==> config.mk <==
export PLATFORM = asap7
export DESIGN_NAME = ghostbus_host_arb
export DESIGN_NICKNAME = d
export VERILOG_FILES = /design/src/rtl/ghostbus_pkg.sv /design/src/rtl/ghostbus_rr_arb2.sv /design/src/rtl/ghostbus_host_arb.sv
export SDC_FILE = /design/constraint.sdc
export NUM_CORES = 1
export LEC_CHECK = 0
export BUFFER_PORTS_ARGS = -buffer_cell BUFx2_ASAP7_75t_R
export CAP_MARGIN = 20
export CORE_ASPECT_RATIO = 1.25
export CORE_MARGIN = 1.2
export CORE_UTILIZATION = 35
export CORNER = TC
export CTS_BUF_LIST = BUFx16f_ASAP7_75t_R
export CTS_CLUSTER_DIAMETER = 25
export CTS_CLUSTER_SIZE = 20
export DETAILED_ROUTE_END_ITERATION = 8
export PLACE_DENSITY = 0.6
export SETUP_SLACK_MARGIN = 30.0
export SKIP_CTS_REPAIR_TIMING = 1
export SLEW_MARGIN = 20
export SYNTH_ARGS = -nofsm -noshare
export SYNTH_HDL_FRONTEND = slang
export SYNTH_SLANG_ARGS = --single-unit
==> constraint.sdc <==
# times in ps, capacitances in fF
create_clock -name clk -period 310 [get_ports clk]
set_input_delay 77.5 -clock clk [delete_from_list [all_inputs] [get_ports clk]]
set_output_delay 77.5 -clock clk [all_outputs]
set_load 2 [all_outputs]
==> src/rtl/ghostbus_pkg.sv <==
// Shared ghostbus host-side definitions: FSM state encoding and read-latency counter width.
package ghostbus_pkg;

  typedef enum logic [1:0] {
    ST_IDLE  = 2'd0,
    ST_ISSUE = 2'd1,
    ST_WAIT  = 2'd2,
    ST_ACK   = 2'd3
  } state_e;

  localparam int unsigned RD_CNT_W = 4;

endpackage

==> src/rtl/ghostbus_rr_arb2.sv <==
// Two-way round-robin grant; the most recently granted requester loses the next tie.
module ghostbus_rr_arb2 (
  input  logic       clk,
  input  logic       rst,
  input  logic [1:0] req,
  input  logic       en,
  output logic [1:0] grant
);

  logic last_grant_q, last_grant_d;

  always_comb begin
    grant = '0;
    unique case (req)
      2'b01:   grant = 2'b01;
      2'b10:   grant = 2'b10;
      2'b11:   grant = last_grant_q ? 2'b01 : 2'b10;
      default: grant = '0;
    endcase
    last_grant_d = last_grant_q;
    if (en && (|grant)) last_grant_d = grant[1];
  end

  always_ff @(posedge clk) begin
    if (rst) last_grant_q <= 1'b1;
    else     last_grant_q <= last_grant_d;
  end

endmodule

==> src/rtl/ghostbus_host_arb.sv <==
// Shares the ghostbus host port between two masters, one transaction at a time,
// with single-cycle we/re strobes and fixed-latency read data return.
module ghostbus_host_arb
  import ghostbus_pkg::*;
#(
  parameter int AW       = 24,
  parameter int DW       = 32,
  parameter int RD_DELAY = 2
) (
  input  logic          clk,
  input  logic          rst,
  input  logic          req0_valid,
  input  logic          req0_write,
  input  logic [AW-1:0] req0_addr,
  input  logic [DW-1:0] req0_wdata,
  output logic          req0_ack,
  output logic [DW-1:0] req0_rdata,
  input  logic          req1_valid,
  input  logic          req1_write,
  input  logic [AW-1:0] req1_addr,
  input  logic [DW-1:0] req1_wdata,
  output logic          req1_ack,
  output logic [DW-1:0] req1_rdata,
  output logic [AW-1:0] gb_addr,
  output logic [DW-1:0] gb_dout,
  output logic          gb_we,
  output logic          gb_re,
  input  logic [DW-1:0] gb_din
);

  state_e              state_q, state_d;
  logic [RD_CNT_W-1:0] cnt_q, cnt_d;
  logic                write_q, write_d;
  logic                id_q, id_d;
  logic [AW-1:0]       gb_addr_q, gb_addr_d;
  logic [DW-1:0]       gb_dout_q, gb_dout_d;
  logic                gb_we_q, gb_we_d;
  logic                gb_re_q, gb_re_d;
  logic [1:0]          ack_q, ack_d;
  logic [DW-1:0]       rdata0_q, rdata0_d;
  logic [DW-1:0]       rdata1_q, rdata1_d;

  logic [1:0] arb_req, grant;
  logic       arb_en;

  // Requests are only visible to the arbiter in IDLE, so held inputs are ignored mid-transaction.
  assign arb_req = (state_q == ST_IDLE) ? {req1_valid, req0_valid} : 2'b00;
  assign arb_en  = |grant;

  ghostbus_rr_arb2 u_arb (
    .clk   (clk),
    .rst   (rst),
    .req   (arb_req),
    .en    (arb_en),
    .grant (grant)
  );

  always_comb begin
    state_d   = state_q;
    cnt_d     = cnt_q;
    write_d   = write_q;
    id_d      = id_q;
    gb_addr_d = gb_addr_q;
    gb_dout_d = gb_dout_q;
    gb_we_d   = 1'b0;
    gb_re_d   = 1'b0;
    ack_d     = '0;
    rdata0_d  = rdata0_q;
    rdata1_d  = rdata1_q;
    unique case (state_q)
      ST_IDLE: begin
        if (|grant) begin
          id_d      = grant[1];
          write_d   = grant[1] ? req1_write : req0_write;
          gb_addr_d = grant[1] ? req1_addr  : req0_addr;
          gb_dout_d = grant[1] ? req1_wdata : req0_wdata;
          gb_we_d   = write_d;
          gb_re_d   = ~write_d;
          state_d   = ST_ISSUE;
        end
      end
      ST_ISSUE: begin
        if (write_q) begin
          ack_d[id_q] = 1'b1;
          state_d     = ST_ACK;
        end else begin
          cnt_d   = RD_CNT_W'(RD_DELAY - 1);
          state_d = ST_WAIT;
        end
      end
      ST_WAIT: begin
        if (cnt_q == '0) begin
          if (id_q) rdata1_d = gb_din;
          else      rdata0_d = gb_din;
          ack_d[id_q] = 1'b1;
          state_d     = ST_ACK;
        end else begin
          cnt_d = cnt_q - 1'b1;
        end
      end
      ST_ACK:  state_d = ST_IDLE;
      default: state_d = ST_IDLE;
    endcase
  end

  always_ff @(posedge clk) begin
    if (rst) begin
      state_q   <= ST_IDLE;
      cnt_q     <= '0;
      write_q   <= 1'b0;
      id_q      <= 1'b0;
      gb_addr_q <= '0;
      gb_dout_q <= '0;
      gb_we_q   <= 1'b0;
      gb_re_q   <= 1'b0;
      ack_q     <= '0;
      rdata0_q  <= '0;
      rdata1_q  <= '0;
    end else begin
      state_q   <= state_d;
      cnt_q     <= cnt_d;
      write_q   <= write_d;
      id_q      <= id_d;
      gb_addr_q <= gb_addr_d;
      gb_dout_q <= gb_dout_d;
      gb_we_q   <= gb_we_d;
      gb_re_q   <= gb_re_d;
      ack_q     <= ack_d;
      rdata0_q  <= rdata0_d;
      rdata1_q  <= rdata1_d;
    end
  end

  assign gb_addr    = gb_addr_q;
  assign gb_dout    = gb_dout_q;
  assign gb_we      = gb_we_q;
  assign gb_re      = gb_re_q;
  assign req0_ack   = ack_q[0];
  assign req1_ack   = ack_q[1];
  assign req0_rdata = rdata0_q;
  assign req1_rdata = rdata1_q;

endmodule

# == Yosys cells after proc, flatten, opt, wreduce, memory -nomap -nowiden ==
# Index checks and enable logic that the tools add are counted.
# word_totals
ff_bits,133
input_bits,150
out_inout_bits,124
wordCells,58
# classes
addsub,1
order_cmp,2
eq_ne,10
mux,18
n_bitwise,4
reduce_logical,11
# op_table
cell,count
2-to-1 mux 32 bit,1
2-to-1 mux 24 bit,1
2-to-1 mux 2 bit,6
AND reduction 3 bit,3
"== test 2 bit, second input constant",4
2-to-1 mux 4 bit,2
one-hot mux 2 bit (4 select lines),1
one-hot mux 4 bit (2 select lines),1
"inequality test 2 bit, second input constant",3
one-hot mux 2 bit (3 select lines),1
"== test 2 x 1 -> 1 bit, second input constant",2
zero test 4 bit,1
inverter 1 bit,4
one-hot mux 2 bit (2 select lines),1
AND reduction 2 bit,2
"subtractor 4 x 1 -> 4 bit, second input constant",1
2-to-1 mux 1 bit,3
OR reduction 3 bit,1
zero test 2 bit,1
"less-than comparator 1 x 2 -> 1 bit, second input constant",1
"inequality test 2 x 1 -> 1 bit, second input constant",1
nonzero test 2 bit,1
OR reduction 2 bit,1
demux 1 bit (select 1 bit),1
other kinds (2),2

# == Longest topological paths before layout ==
# Gate-level depths: netlist of run 1.
# logic_depth
word_depth,7
depth_mapped,6
mapped_depth_nobuf,4

# == By module ==
# A second synthesis of run 1 with hierarchy kept.
# unflattened
hier_cells,667
area_unflattened_um2,87.713
# modules_own_cells
mod,n_inst,cells_per_inst,area_each_um2,seq_area_each_um2
ghostbus_host_arb,1,658,86.780,38.491
ghostbus_rr_arb2,1,9,0.933,0.292

# == Worst setup path before layout of run 1 ==
# No wires, ideal clock.
# synth_path
path_type,reg2reg
from,register state_q[0]
to,"register rdata1_q[3], in the netlist req1_rdata[3]"
setup_time_ps,20.1
arrival_ps,227.2
required_ps,289.9
setup_slack_ps,62.6
path_stages_with_launch,7
n_path_buf,2
synth_period_minus_slack_ps,247.4
cell_sequence,DFFHQNx1 > INVx4 > OR5x1 > BUFx6f > BUFx12f > NAND2x1 > OA211x2
# synth_via
elab_chain_len,2
# synth_rtl
item,line_no,source
from (decl),ghostbus_host_arb.sv:31,"state_e state_q, state_d;"
from (signal assigned),ghostbus_host_arb.sv:120,state_q <= state_d;
== test 2 bit,ghostbus_host_arb.sv:70,unique case (state_q)
AND reduction 3 bit (no line),n/a,
to (signal assigned),ghostbus_host_arb.sv:130,rdata1_q <= rdata1_d;
to (decl),ghostbus_host_arb.sv:41,"logic [DW-1:0] rdata1_q, rdata1_d;"
# Every way passes these cells.
# A chain may end at the register's enable or synchronous reset.

# == Final worst setup path of run 1 ==
# layout_path
from,register cnt_q[0]
to,"register rdata1_q[27], in the netlist req1_rdata[27]"
# layout_via
elab_chain_len,2
# layout_rtl
item,line_no,source
from (decl),ghostbus_host_arb.sv:32,"logic [RD_CNT_W-1:0] cnt_q, cnt_d;"
from (signal assigned),ghostbus_host_arb.sv:121,cnt_q <= cnt_d;
zero test 4 bit,ghostbus_host_arb.sv:92,if (cnt_q == '0) begin
AND reduction 3 bit (no line),n/a,
# Every way passes these cells.

==> impl_results.md, run 1 <==
- Status: complete, no violations
- Reg-to-reg endpoint: req1_rdata[27]$_SDFFE_PP0P_
- Starting Density: 0.359
- Wl on M2: between 800 and 900 um
- Yosys top cell area share: 0.445
- CTS Root Cell: BUFx16f
- Util after Layout: 0.470
- Synth top cells by count: INVx1, DFFHQNx1, OA211x2
- M3 WL post-DR: 853 um
- CP max FO: 46
- Max Cap Violations: 0
- Worst EP required: 353 ps
- Unrepaired setup endpoints after global routing: true
- Total gr overflow: 0
- Vias in the first global route: 6,386
- Syn_area_per_cell: 0.131 um2
- Top-count cell post-synth: INVx1
- Combinational power share: 0.184
- Synthesis-stage register bit count: about 130
- Final ANT Viol Nets: 0
- WL final: roughly 2.2 mm
- CTS Sinks: roughly 130
- Min-delay worst type: primary input to flop
- Synth top area cells: DFFHQNx1, OA211x2, INVx1, NAND2x1, AO21x1
- All-Layer GR Usage: 0.0778
- Worst Setup End Kind: flop
- Cell variety after synth: 30
- Reg2reg setup slack: about 37 ps
- Clock network fraction of total power: 0.430
- Slew @ Worst Pin: about 150 ps
- I/O Buffers: between 200 and 300
- Row count: 64
- Worst EP arrival: ~320 ps
- Nets: roughly 1,100
- Reg area: roughly 39 um2
- Max-slew violations: 0
- Startpoint of the lowest-slack hold path: rst
- Pleak: ~110 nW
- Area grow syn2layout: 30.9%
- Hold Fails Final Rpt: 0
- Reg clk slew, reported paths: ~11 ps
- Ys Warns: 1
- CTS buffer count: 17
- VDD IR max: around 4.9 mV
- WHS: between 40 and 50 ps
- CTS tree: done
- Asr flop ratio synth: 0
- Register area share after synthesis: 0.445
- First-pass GRT wire length: 3.30 mm
- WHS Path Cells: 2
- Setup Skew: 5.43 ps
- I/O pins: around 270
- Slew headroom: 0.525
- Highest clock rate: roughly 3.7 GHz
- Mapped Nets: 815
- Area occupied by multi-input gates: ~36 um2
- Final setup TNS: 0 ps
- Starting DRT DRC Count: 148
- Vias: 6,777
- Placeable Area: 243 um2
- Reg2reg start: cnt_q[0]$_SDFFE_PP0P_
- Die ar.: about 330 um2
- Period utilisation layout: 0.882
- Post-synth top area cell: DFFHQNx1
- Die width: around 17 um
- Pwr dens: around 14,000 nW/um2
- Post-layout minimum cycle time: roughly 270 ps
- Mapped Area: just under 90 um2
- Fillers: between 1,000 and 1,500
- Clock buffer depth: 2
- NetSw: 391 uW
- Crit Path Class: flop to flop
- Prevailing post-synth register cell: DFFHQNx1
- Cell Area, Placed: approximately 110 um2
- H-tree depth: 4
- Hpwl dp: about 1.6 mm
- Sequential share of power: 0.386
- Final Total Pwr: around 1.6 mW
- Routability cong.: 0.558
- Max layer used: M5
- Vias/cell: approximately 6.4
- Die Ht: between 20 and 25 um
- Antenna Diode Count: 0
- Final setup viols: 0
- Routed wl M4: ~380 um
- Cells after Synth: around 670
- Largest net degree at the start of global routing: 68
- P_int: between 1 and 1.5 mW
- Worst reg-to-reg path cell count: 5
- Post-route cell area: roughly 110 um2
- Startpoint types: flop
- Hold Path End: state_q[1]$_SDFFE_PP0P_
- Clock latency on the worst-skew pair: just under 60 ps
- Routed length per placed instance: around 2.0 um
- Fraction of layout cells with a size suffix above 1: 0.534
- Net Sw Frac: 0.249
- # DRC: 0
- Length of the first detailed-routing pass in iterations: 4
[power groups by stage]
stage | clock (mW) | sequential (mW) | combinational [mW]
finish | 0.676 | 0.607 | 0.289
global route | 0.702 | 0.608 | 0.306
CTS | 0.685 | 0.607 | 0.290
detailed placement | 0 | 0.619 | 0.288
global placement | 0 | 0.619 | 0.289
floorplan | 0 | 0.617 | 0.205
[cell families (layout without fill, tap and decap cells)]
logic type / count (synthesis) / in the layout / share of synthesized area
AOI/OAI and AO/OA: 214 / 214 / 0.284
buffers and inverters: 189 / 458 / 0.137
DFF: 133 / 133 / 0.445
and+or+nand+nor: 129 / 129 / 0.134
[placed cells by master, fill, tap and decap left out, types with 2 or more instances in the layout]
master,instances
OR5x1,3
INVx1,136
DFFHQNx1,132
AOI211x1,2
NAND2x2,2
BUFx3,10
AO22x2,21
INVx2,8
AO32x1,19
OR2x2,38
AND2x2,3
NOR2x1,5
OR4x2,3
AO22x1,18
BUFx6f,8
OA21x2,3
BUFx2,273
AO21x1,42
AOI21x1,2
BUFx16f,20
OA211x2,104
AND3x1,4
NAND2x1,67
[per-layer routing]
| metal | track usage | up-vias |
|---|---|---|
| M7 | 0 | - |
| M2 | 0.166 | 3435 |
| M1 | - | 2755 |
| M5 | 0.0287 | 0 |
| M4 | 0.0686 | 115 |
| M6 | 0 | 0 |
| M3 | 0.126 | 472 |
[flip-flops by register name, indices dropped and copies added (netlist names)]
name and cells:
id_q 1, cnt_q 4, u_arb.last_grant_q 1, req0_rdata 32
state_q 2, write_q 1, ack_q 2, gb_re 1
gb_addr 24, req1_rdata 32, gb_dout 32, gb_we 1
[worst max path at each step]
stage | from | to | depth (start not counted)
3_5_place_dp | req1_valid | write_q$_SDFFE_PP0P_ | 5
4_1_cts | state_q[0]$_SDFFE_PP0P_ | req1_rdata[30]$_SDFFE_PP0P_ | 5
5_1_grt | cnt_q[0]$_SDFFE_PP0P_ | req0_rdata[30]$_SDFFE_PP0P_ | 5
2_1_floorplan | state_q[0]$_SDFFE_PP0P_ | req1_rdata[3]$_SDFFE_PP0P_ | 6
3_3_place_gp | req1_valid | write_q$_SDFFE_PP0P_ | 5
6_report | cnt_q[0]$_SDFFE_PP0P_ | req1_rdata[27]$_SDFFE_PP0P_ | 5
[critical path: stages (launching register included)]
cell and delay [ps]:
DFFHQNx1 66, NAND2x2 19, OR5x1 56, BUFx6f 32, NAND2x1 25, OA211x2 30
[stage by stage]
stage / worst slack, ps / std cells
after detailed placement: 28.4 / 1028
after floorplan: 62.6 / 665
after global routing: 29.5 / 1062
final: 36.7 / 1062
after global placement: 30.9 / 1028
after CTS: 36.6 / 1059
[cell type report]
class | count | share of cell area
Sequential cell | 133 | 0.340
Multi-Input combinational cell | 343 | 0.319
Clock inverter | 11 | 0.00549
Timing Repair Buffer | 292 | 0.194
Tap cell | 128 | 0.0327
Clock buffer | 20 | 0.0562
Inverter | 135 | 0.0521
Note: power is estimated with default switching activity, not from simulation.
==> run 2, diff against run 1 <==
--- a/config.mk
+++ b/config.mk
@@ -5,6 +5,7 @@
 export SDC_FILE = /design/constraint.sdc
 export NUM_CORES = 1
 export LEC_CHECK = 0
+export ABC_AREA = 1
 export BUFFER_PORTS_ARGS = -buffer_cell BUFx2_ASAP7_75t_R
 export CAP_MARGIN = 20
 export CORE_ASPECT_RATIO = 1.25
==> run 2 against run 1 <==
First-iteration DRC count decreased by 68%. Worst setup slack improved by 5.5 ps. Global-route usage shrank 0.13 points. Synthesized cell count up 9.5%. Combinational power grew 36%. Via count down 0.66%. Critical endpoint is now req0_rdata[26]$_SDFFE_PP0P_.
==> impl_results.md, run 2 <==
- Row count: 67 (+4.7%)
- Prevailing post-synth register cell: DFFHQNx1
- CTS buffer count: 17 (unchanged)
- Startpoint of the lowest-slack hold path: req0_wdata[20]
- Slew headroom: 0.665 (+0.140)
- GR Layer Usage M2: 0.151 (-0.0152)
- Reg area: 38.8 um2 (unchanged)
- Final Non-Filler Cells: 1,143 (+7.6%)
- Cells after Synth: 728 (+9.5%)
- Register area share after synthesis: 0.408 (-0.0365)
- Worst Setup End Kind: flop
- Length of the first detailed-routing pass in iterations: 4 (unchanged)
- Final setup TNS: 0 ps (unchanged)
- Starting DRT DRC Count: 47 (-68%)
- Routed length per placed instance: 1.91 um (-6.0%)
- Worst EP required: 352 ps (about the same)
- Final Total Pwr: 1.74 mW (+11%)
- Unrepaired setup endpoints after global routing: false
- Pwr dens: 14,000 nW/um2 (+1.9%)
- Slew @ Worst Pin: 107 ps (-44.8 ps)
- Fillers: 1,419 (+14%)
- WL final: 2.18 mm (+1.2%)
- Starting Density: 0.357 (-0.00194)
- Startpoint types: flop
- DP Worst Slack: 41.4 ps (+12.9 ps)
- Final ANT Viol Nets: 0 (unchanged)
- Top-count cell post-synth: OAI21x1
- CTS tree: done
- Min-delay worst type: primary input to flop
- Die width: 17.1 um (+3.7%)
- Reg2reg start: state_q[0]$_SDFFE_PP0P_
- Gr busiest metal: M2
- Clock latency on the worst-skew pair: 59 ps (about the same)
- Syn_area_per_cell: 0.130 um2 (-0.50%)
- M3 Usage GRT: 0.136 (+0.00977)
- CTS Sinks: 133 (unchanged)
- Post-route cell area: 124 um2 (+8.4%)
- Hpwl dp: 1.76 mm (+9.6%)
- Max Cap Violations: 0 (unchanged)
- Vias: 6,732 (-0.66%)
- Routability cong.: 0.553 (-0.86%)
- Antenna Diode Count: 0 (unchanged)
- Max-slew violations: 0 (unchanged)
- Final setup margin: 42.1 ps (+5.47 ps)
- Post-layout minimum cycle time: 268 ps (-5.47 ps)
- Vias in the first global route: 6,840 (+7.1%)
- I/O Buffers: 273 (unchanged)
- Highest clock rate: 3.73 GHz (+2.0%)
- Worst setup path start: state_q[0]$_SDFFE_PP0P_
- Reg clk slew, reported paths: 12 ps (+2 ps)
- Commonest non-fill, non-tap cell in the layout: BUFx2
- CP max FO: 36 (-22%)
- VDD IR max: 5.61 mV (+15%)
- I/O pins: 274 (unchanged)
- Asr flop ratio synth: 0 (unchanged)
- CTS Root Cell: BUFx16f
- Mapped Area: 95.0 um2 (+8.9%)
- Die Ht: 20.8 um (+3.8%)
- Synth top cells by count: OAI21x1, INVx1, DFFHQNx1
- Cell Area, Placed: 116 um2 (+8.7%)
- Fraction of layout cells with a size suffix above 1: 0.346 (-0.188)
- Ys Warns: 1 (unchanged)
- Area occupied by multi-input gates: 44.4 um2 (+22%)
- All-Layer GR Usage: 0.0765 (-0.00131)
- Mapped Nets: 878 (+7.7%)
- Util after Layout: 0.466 (-0.00462)
- Nets: 1,147 (+7.0%)
- Worst EP arrival: 309 ps (-7 ps)
- M4 usage: 0.0396 (-0.0290)
- Status: complete, no violations
- Total gr overflow: 0 (unchanged)
- Synth top area cells: DFFHQNx1, OAI21x1, AOI21x1, INVx1, NAND2x1
- Placeable Area: 266 um2 (+9.5%)
- WHS: 39.9 ps (-9.93 ps)
- Yosys top cell area share: 0.408 (-0.0365)
- H-tree depth: 4 (unchanged)
- Cell variety after synth: 24 (-20%)
- Setup Skew: 5.53 ps (+0.103 ps)
- Crit Path Class: flop to flop
- Commonest cells after routing, fill and taps aside: BUFx2, OAI21x1, INVx1
- # DRC: 0 (unchanged)
- Cells after DPL: 1,112 (+8.2%)
- Vias/cell: 5.89 (-7.7%)
- Period utilisation layout: 0.864 (-0.0176)
- Clock buffer depth: 2 (unchanged)
- Die ar.: 357 um2 (+7.7%)
- First-pass GRT wire length: 3.46 mm (+5.0%)
- Hold Fails Final Rpt: 0 (unchanged)
- Post-synth top area cell: DFFHQNx1
- Pleak: 111 nW (+1.5%)
- Final setup viols: 0 (unchanged)
- Area grow syn2layout: 30.3%
- Synthesis-stage register bit count: 133 (unchanged)
- Largest net degree at the start of global routing: 38 (-44%)
## run 2: cell types whose count changed after synthesis, sizes merged, moves of 38 or more
cell   change
AOI21     +69
OR2       -38
OA211    -104
AO22      -39
OAI21    +184
AO21      -39
NOR2      +60
## run 2: final timing paths
check / endpoint / slack [ps] / depth (start not counted)
min: gb_dout[20]$_SDFFE_PP0P_ / 40 / 3
max: req0_rdata[26]$_SDFFE_PP0P_ / 42 / 6
max reg2reg: req0_rdata[26]$_SDFFE_PP0P_ / 42 / 6
min reg2reg: req1_rdata[6]$_SDFFE_PP0P_ / 53 / 1
## run 2: kinds of logic (layout without fill, tap and decap cells)
family,after synthesis,after routing,synth area share
compound gates,261,261,0.319
buf+inv,187,468,0.124
simple gates,147,147,0.148
flops,133,133,0.408
## run 2: where the power goes
group	internal, mW	switching (mW)	total, mW
combinational	0.151	0.242	0.393
clock	0.459	0.257	0.716
sequential	0.602	0.0258	0.628
## run 2: final cells by class
class / instances / share of cell area
timing repair buffer: 297 / 0.184
sequential: 133 / 0.313
multi-input combinational: 408 / 0.359
clock inverter: 11 / 0.0100
inverter: 140 / 0.0502
clock buffer: 20 / 0.0518
tap: 134 / 0.0316
## run 2: per-layer routing
metal | routed length (um) | part of all wire
M6 | 0 | 0
M5 | 236 | 0.11
M3 | 962 | 0.44
M4 | 202 | 0.093
M7 | 0 | 0
M2 | 779 | 0.36
## run 2: critical path, cell delays in order (launching register included)
cell      delay, ps
DFFHQNx2         73
INVx2            24
NOR2x2           28
NAND3x2          31
BUFx6f           40
OAI21x1          21
AOI21x1          15
==> run 3, diff against run 2 <==
--- a/config.mk
+++ b/config.mk
@@ -13,13 +13,12 @@
 export CORE_UTILIZATION = 35
 export CORNER = TC
 export CTS_BUF_LIST = BUFx16f_ASAP7_75t_R
-export CTS_CLUSTER_DIAMETER = 25
 export CTS_CLUSTER_SIZE = 20
 export DETAILED_ROUTE_END_ITERATION = 8
 export PLACE_DENSITY = 0.6
+export RECOVER_POWER = 25
 export SETUP_SLACK_MARGIN = 30.0
 export SKIP_CTS_REPAIR_TIMING = 1
-export SLEW_MARGIN = 20
 export SYNTH_ARGS = -nofsm -noshare
 export SYNTH_HDL_FRONTEND = slang
 export SYNTH_SLANG_ARGS = --single-unit
==> run 3 against run 2 <==
Core utilization hardly changed. Power hardly changed. Combinational power hardly changed. Register-to-register slack worse by 7 ps. Via count hardly changed. Fmax is 2.5% lower. Clock-buffer cell count stayed put. Critical path type unchanged. Final cell count stayed put. Largest cell class unchanged. Clock power hardly changed.
==> impl_results.md, run 3 (synthesized netlist as in run 2, its figures left out) <==
- Status: complete, no violations
- CP max FO: 6 (-83%)
- Nets: 1,147 (unchanged)
- Starting DRT DRC Count: 46 (-2.1%)
- Pwr dens: 14,000 nW/um2 (about the same)
- I/O pins: 274 (unchanged)
- Worst EP arrival: 320 ps (+10 ps)
- Reg2reg start: state_q[0]$_SDFFE_PP0P_
- CTS Root Cell: BUFx16f
- All-Layer GR Usage: 0.0765 (unchanged)
- Slowest CP cell: DFFHQNx2
- CP Cell Sequence: INVx2 -> NOR2x2 -> INVx1 -> AND2x4 -> INVx1 -> NAND2x1 -> OA21x2
- Routed length per placed instance: 1.91 um (about the same)
- WL final: 2.18 mm (about the same)
- Vias in the first global route: 6,840 (unchanged)
- First-pass GRT wire length: 3.46 mm (unchanged)
- Die Ht: 20.8 um (unchanged)
- M3 WL post-DR: 963 um (+0.10%)
- # DRC: 0 (unchanged)
- Total gr overflow: 0 (unchanged)
- CTS buffer count: 17 (unchanged)
- Crit Path Class: flop to flop
- Highest clock rate: 3.64 GHz (-2.5%)
- Final setup TNS: 0 ps (unchanged)
- CTS tree: done
- Startpoint of the lowest-slack hold path: req0_wdata[20]
- Net Sw Frac: 0.302 (about the same)
- Unrepaired setup endpoints after global routing: false
- Final setup viols: 0 (unchanged)
- Sequential share of power: 0.361 (about the same)
- Area grow syn2layout: 30.2%
- Startpoint types: flop
- Pleak: 111 nW (-0.13%)
- CTS Sinks: 133 (unchanged)
- Final setup margin: 35.3 ps (-6.85 ps)
- Worst setup path start: state_q[0]$_SDFFE_PP0P_
- Placeable Area: 266 um2 (unchanged)
- Reg clk slew, reported paths: 12 ps (about the same)
- Min-delay worst type: primary input to flop
- Slew @ Worst Pin: 107 ps (-0.0174 ps)
- Row count: 67 (unchanged)
- DP Worst Slack: 41.4 ps (unchanged)
- VDD IR max: 5.63 mV (+0.25%)
- Length of the first detailed-routing pass in iterations: 4 (unchanged)
- Most common cell on crit path: INVx1
- H-tree depth: 4 (unchanged)
- Hold Fails Final Rpt: 0 (unchanged)
- Area occupied by multi-input gates: 44.3 um2 (-0.26%)
- Final ANT Viol Nets: 0 (unchanged)
- P_int: 1.21 mW (about the same)
- Commonest non-fill, non-tap cell in the layout: BUFx2
- Fillers: 1,422 (+0.21%)
- Setup Skew: 5.49 ps (-0.0417 ps)
- Antenna Diode Count: 0 (unchanged)
- Fraction of layout cells with a size suffix above 1: 0.343 (-0.00297)
- Crit path max-delay family: simple AND/OR/NAND/NOR gates
- Routed wl M4: 202 um (unchanged)
- Worst Setup End Kind: flop
- Post-layout minimum cycle time: 275 ps (+6.85 ps)
- Vias/cell: 5.90 (about the same)
- NetSw: 525 uW (-0.14%)
- Bufs and invs on worst path: 3 (+1)
- Worst EP required: 355 ps (+3 ps)
- Largest net degree at the start of global routing: 38 (unchanged)
- Clock network fraction of total power: 0.413 (about the same)
- Hpwl dp: 1.76 mm (unchanged)
- Wl on M2: 779 um (unchanged)
- Combinational power share: 0.226 (about the same)
- Die ar.: 357 um2 (unchanged)
- Commonest cells after routing, fill and taps aside: BUFx2, OAI21x1, INVx1
- Clock latency on the worst-skew pair: 59 ps (about the same)
- Vias: 6,738 (+0.089%)
- Max-slew violations: 0 (unchanged)
- Period utilisation layout: 0.886 (+0.0221)
- Max Cap Violations: 0 (unchanged)
- Clock buffer depth: 2 (unchanged)
- Slew headroom: 0.665 (about the same)
- Reg area: 38.8 um2 (unchanged)
- I/O Buffers: 273 (unchanged)
- CP max stage delay: 70 ps (-3 ps)
- Starting Density: 0.357 (unchanged)
- Die width: 17.1 um (unchanged)
- Routability cong.: 0.553 (unchanged)
## run 3: area by class of cell
type / count / share of cell area
tap: 134 / 0.0316
clock inverter: 11 / 0.0100
sequential: 133 / 0.314
inverter: 140 / 0.0501
multi-input combinational: 408 / 0.358
clock buffer: 20 / 0.0519
timing repair buffer: 297 / 0.185
## run 3: tightest hold or removal path: stages
cell and delay (ps):
BUFx2 15, NOR2x1 11, OAI21x1 9
## run 3: metal layers
| metal | GRT usage | up-vias |
|---|---|---|
| M7 | 0 | - |
| M5 | 0.0539 | 2 |
| M6 | 0 | 0 |
| M1 | - | 2816 |
| M3 | 0.136 | 363 |
| M4 | 0.0396 | 181 |
| M2 | 0.151 | 3376 |
## run 3: per-stage QoR
stage | utilization | cells | hold slack, ps | area, um2 | power (mW)
detailed placement | 0.437 | 1112 | 52.9 | 116 | 1.04
finish | 0.465 | 1143 | 39.9 | 124 | 1.74
global route | 0.465 | 1143 | 37.2 | 124 | 1.79
global placement | 0.437 | 1112 | 52.6 | 116 | 1.04
floorplan | - | 728 | 51.3 | 95.0 | 0.930
CTS | 0.466 | 1143 | 35.2 | 124 | 1.75
## run 3: worst paths after layout
| path | to | slack (ps) | cells past startpoint |
|---|---|---|---|
| worst max register to register | cnt_q[3]$_SDFFE_PP0P_ | 35 | 7 |
| worst min register to register | req1_rdata[6]$_SDFFE_PP0P_ | 53 | 1 |
| worst min-delay path | gb_dout[20]$_SDFFE_PP0P_ | 40 | 3 |
| worst max-delay path | cnt_q[3]$_SDFFE_PP0P_ | 35 | 7 |
## run 3: power groups by stage
stage | registers [mW] | clock network, mW | logic, mW
after floorplan | 0.637 | 0 | 0.293
after global placement | 0.641 | 0 | 0.398
after detailed placement | 0.641 | 0 | 0.398
after CTS | 0.628 | 0.726 | 0.399
after global routing | 0.630 | 0.743 | 0.416
final | 0.627 | 0.716 | 0.392
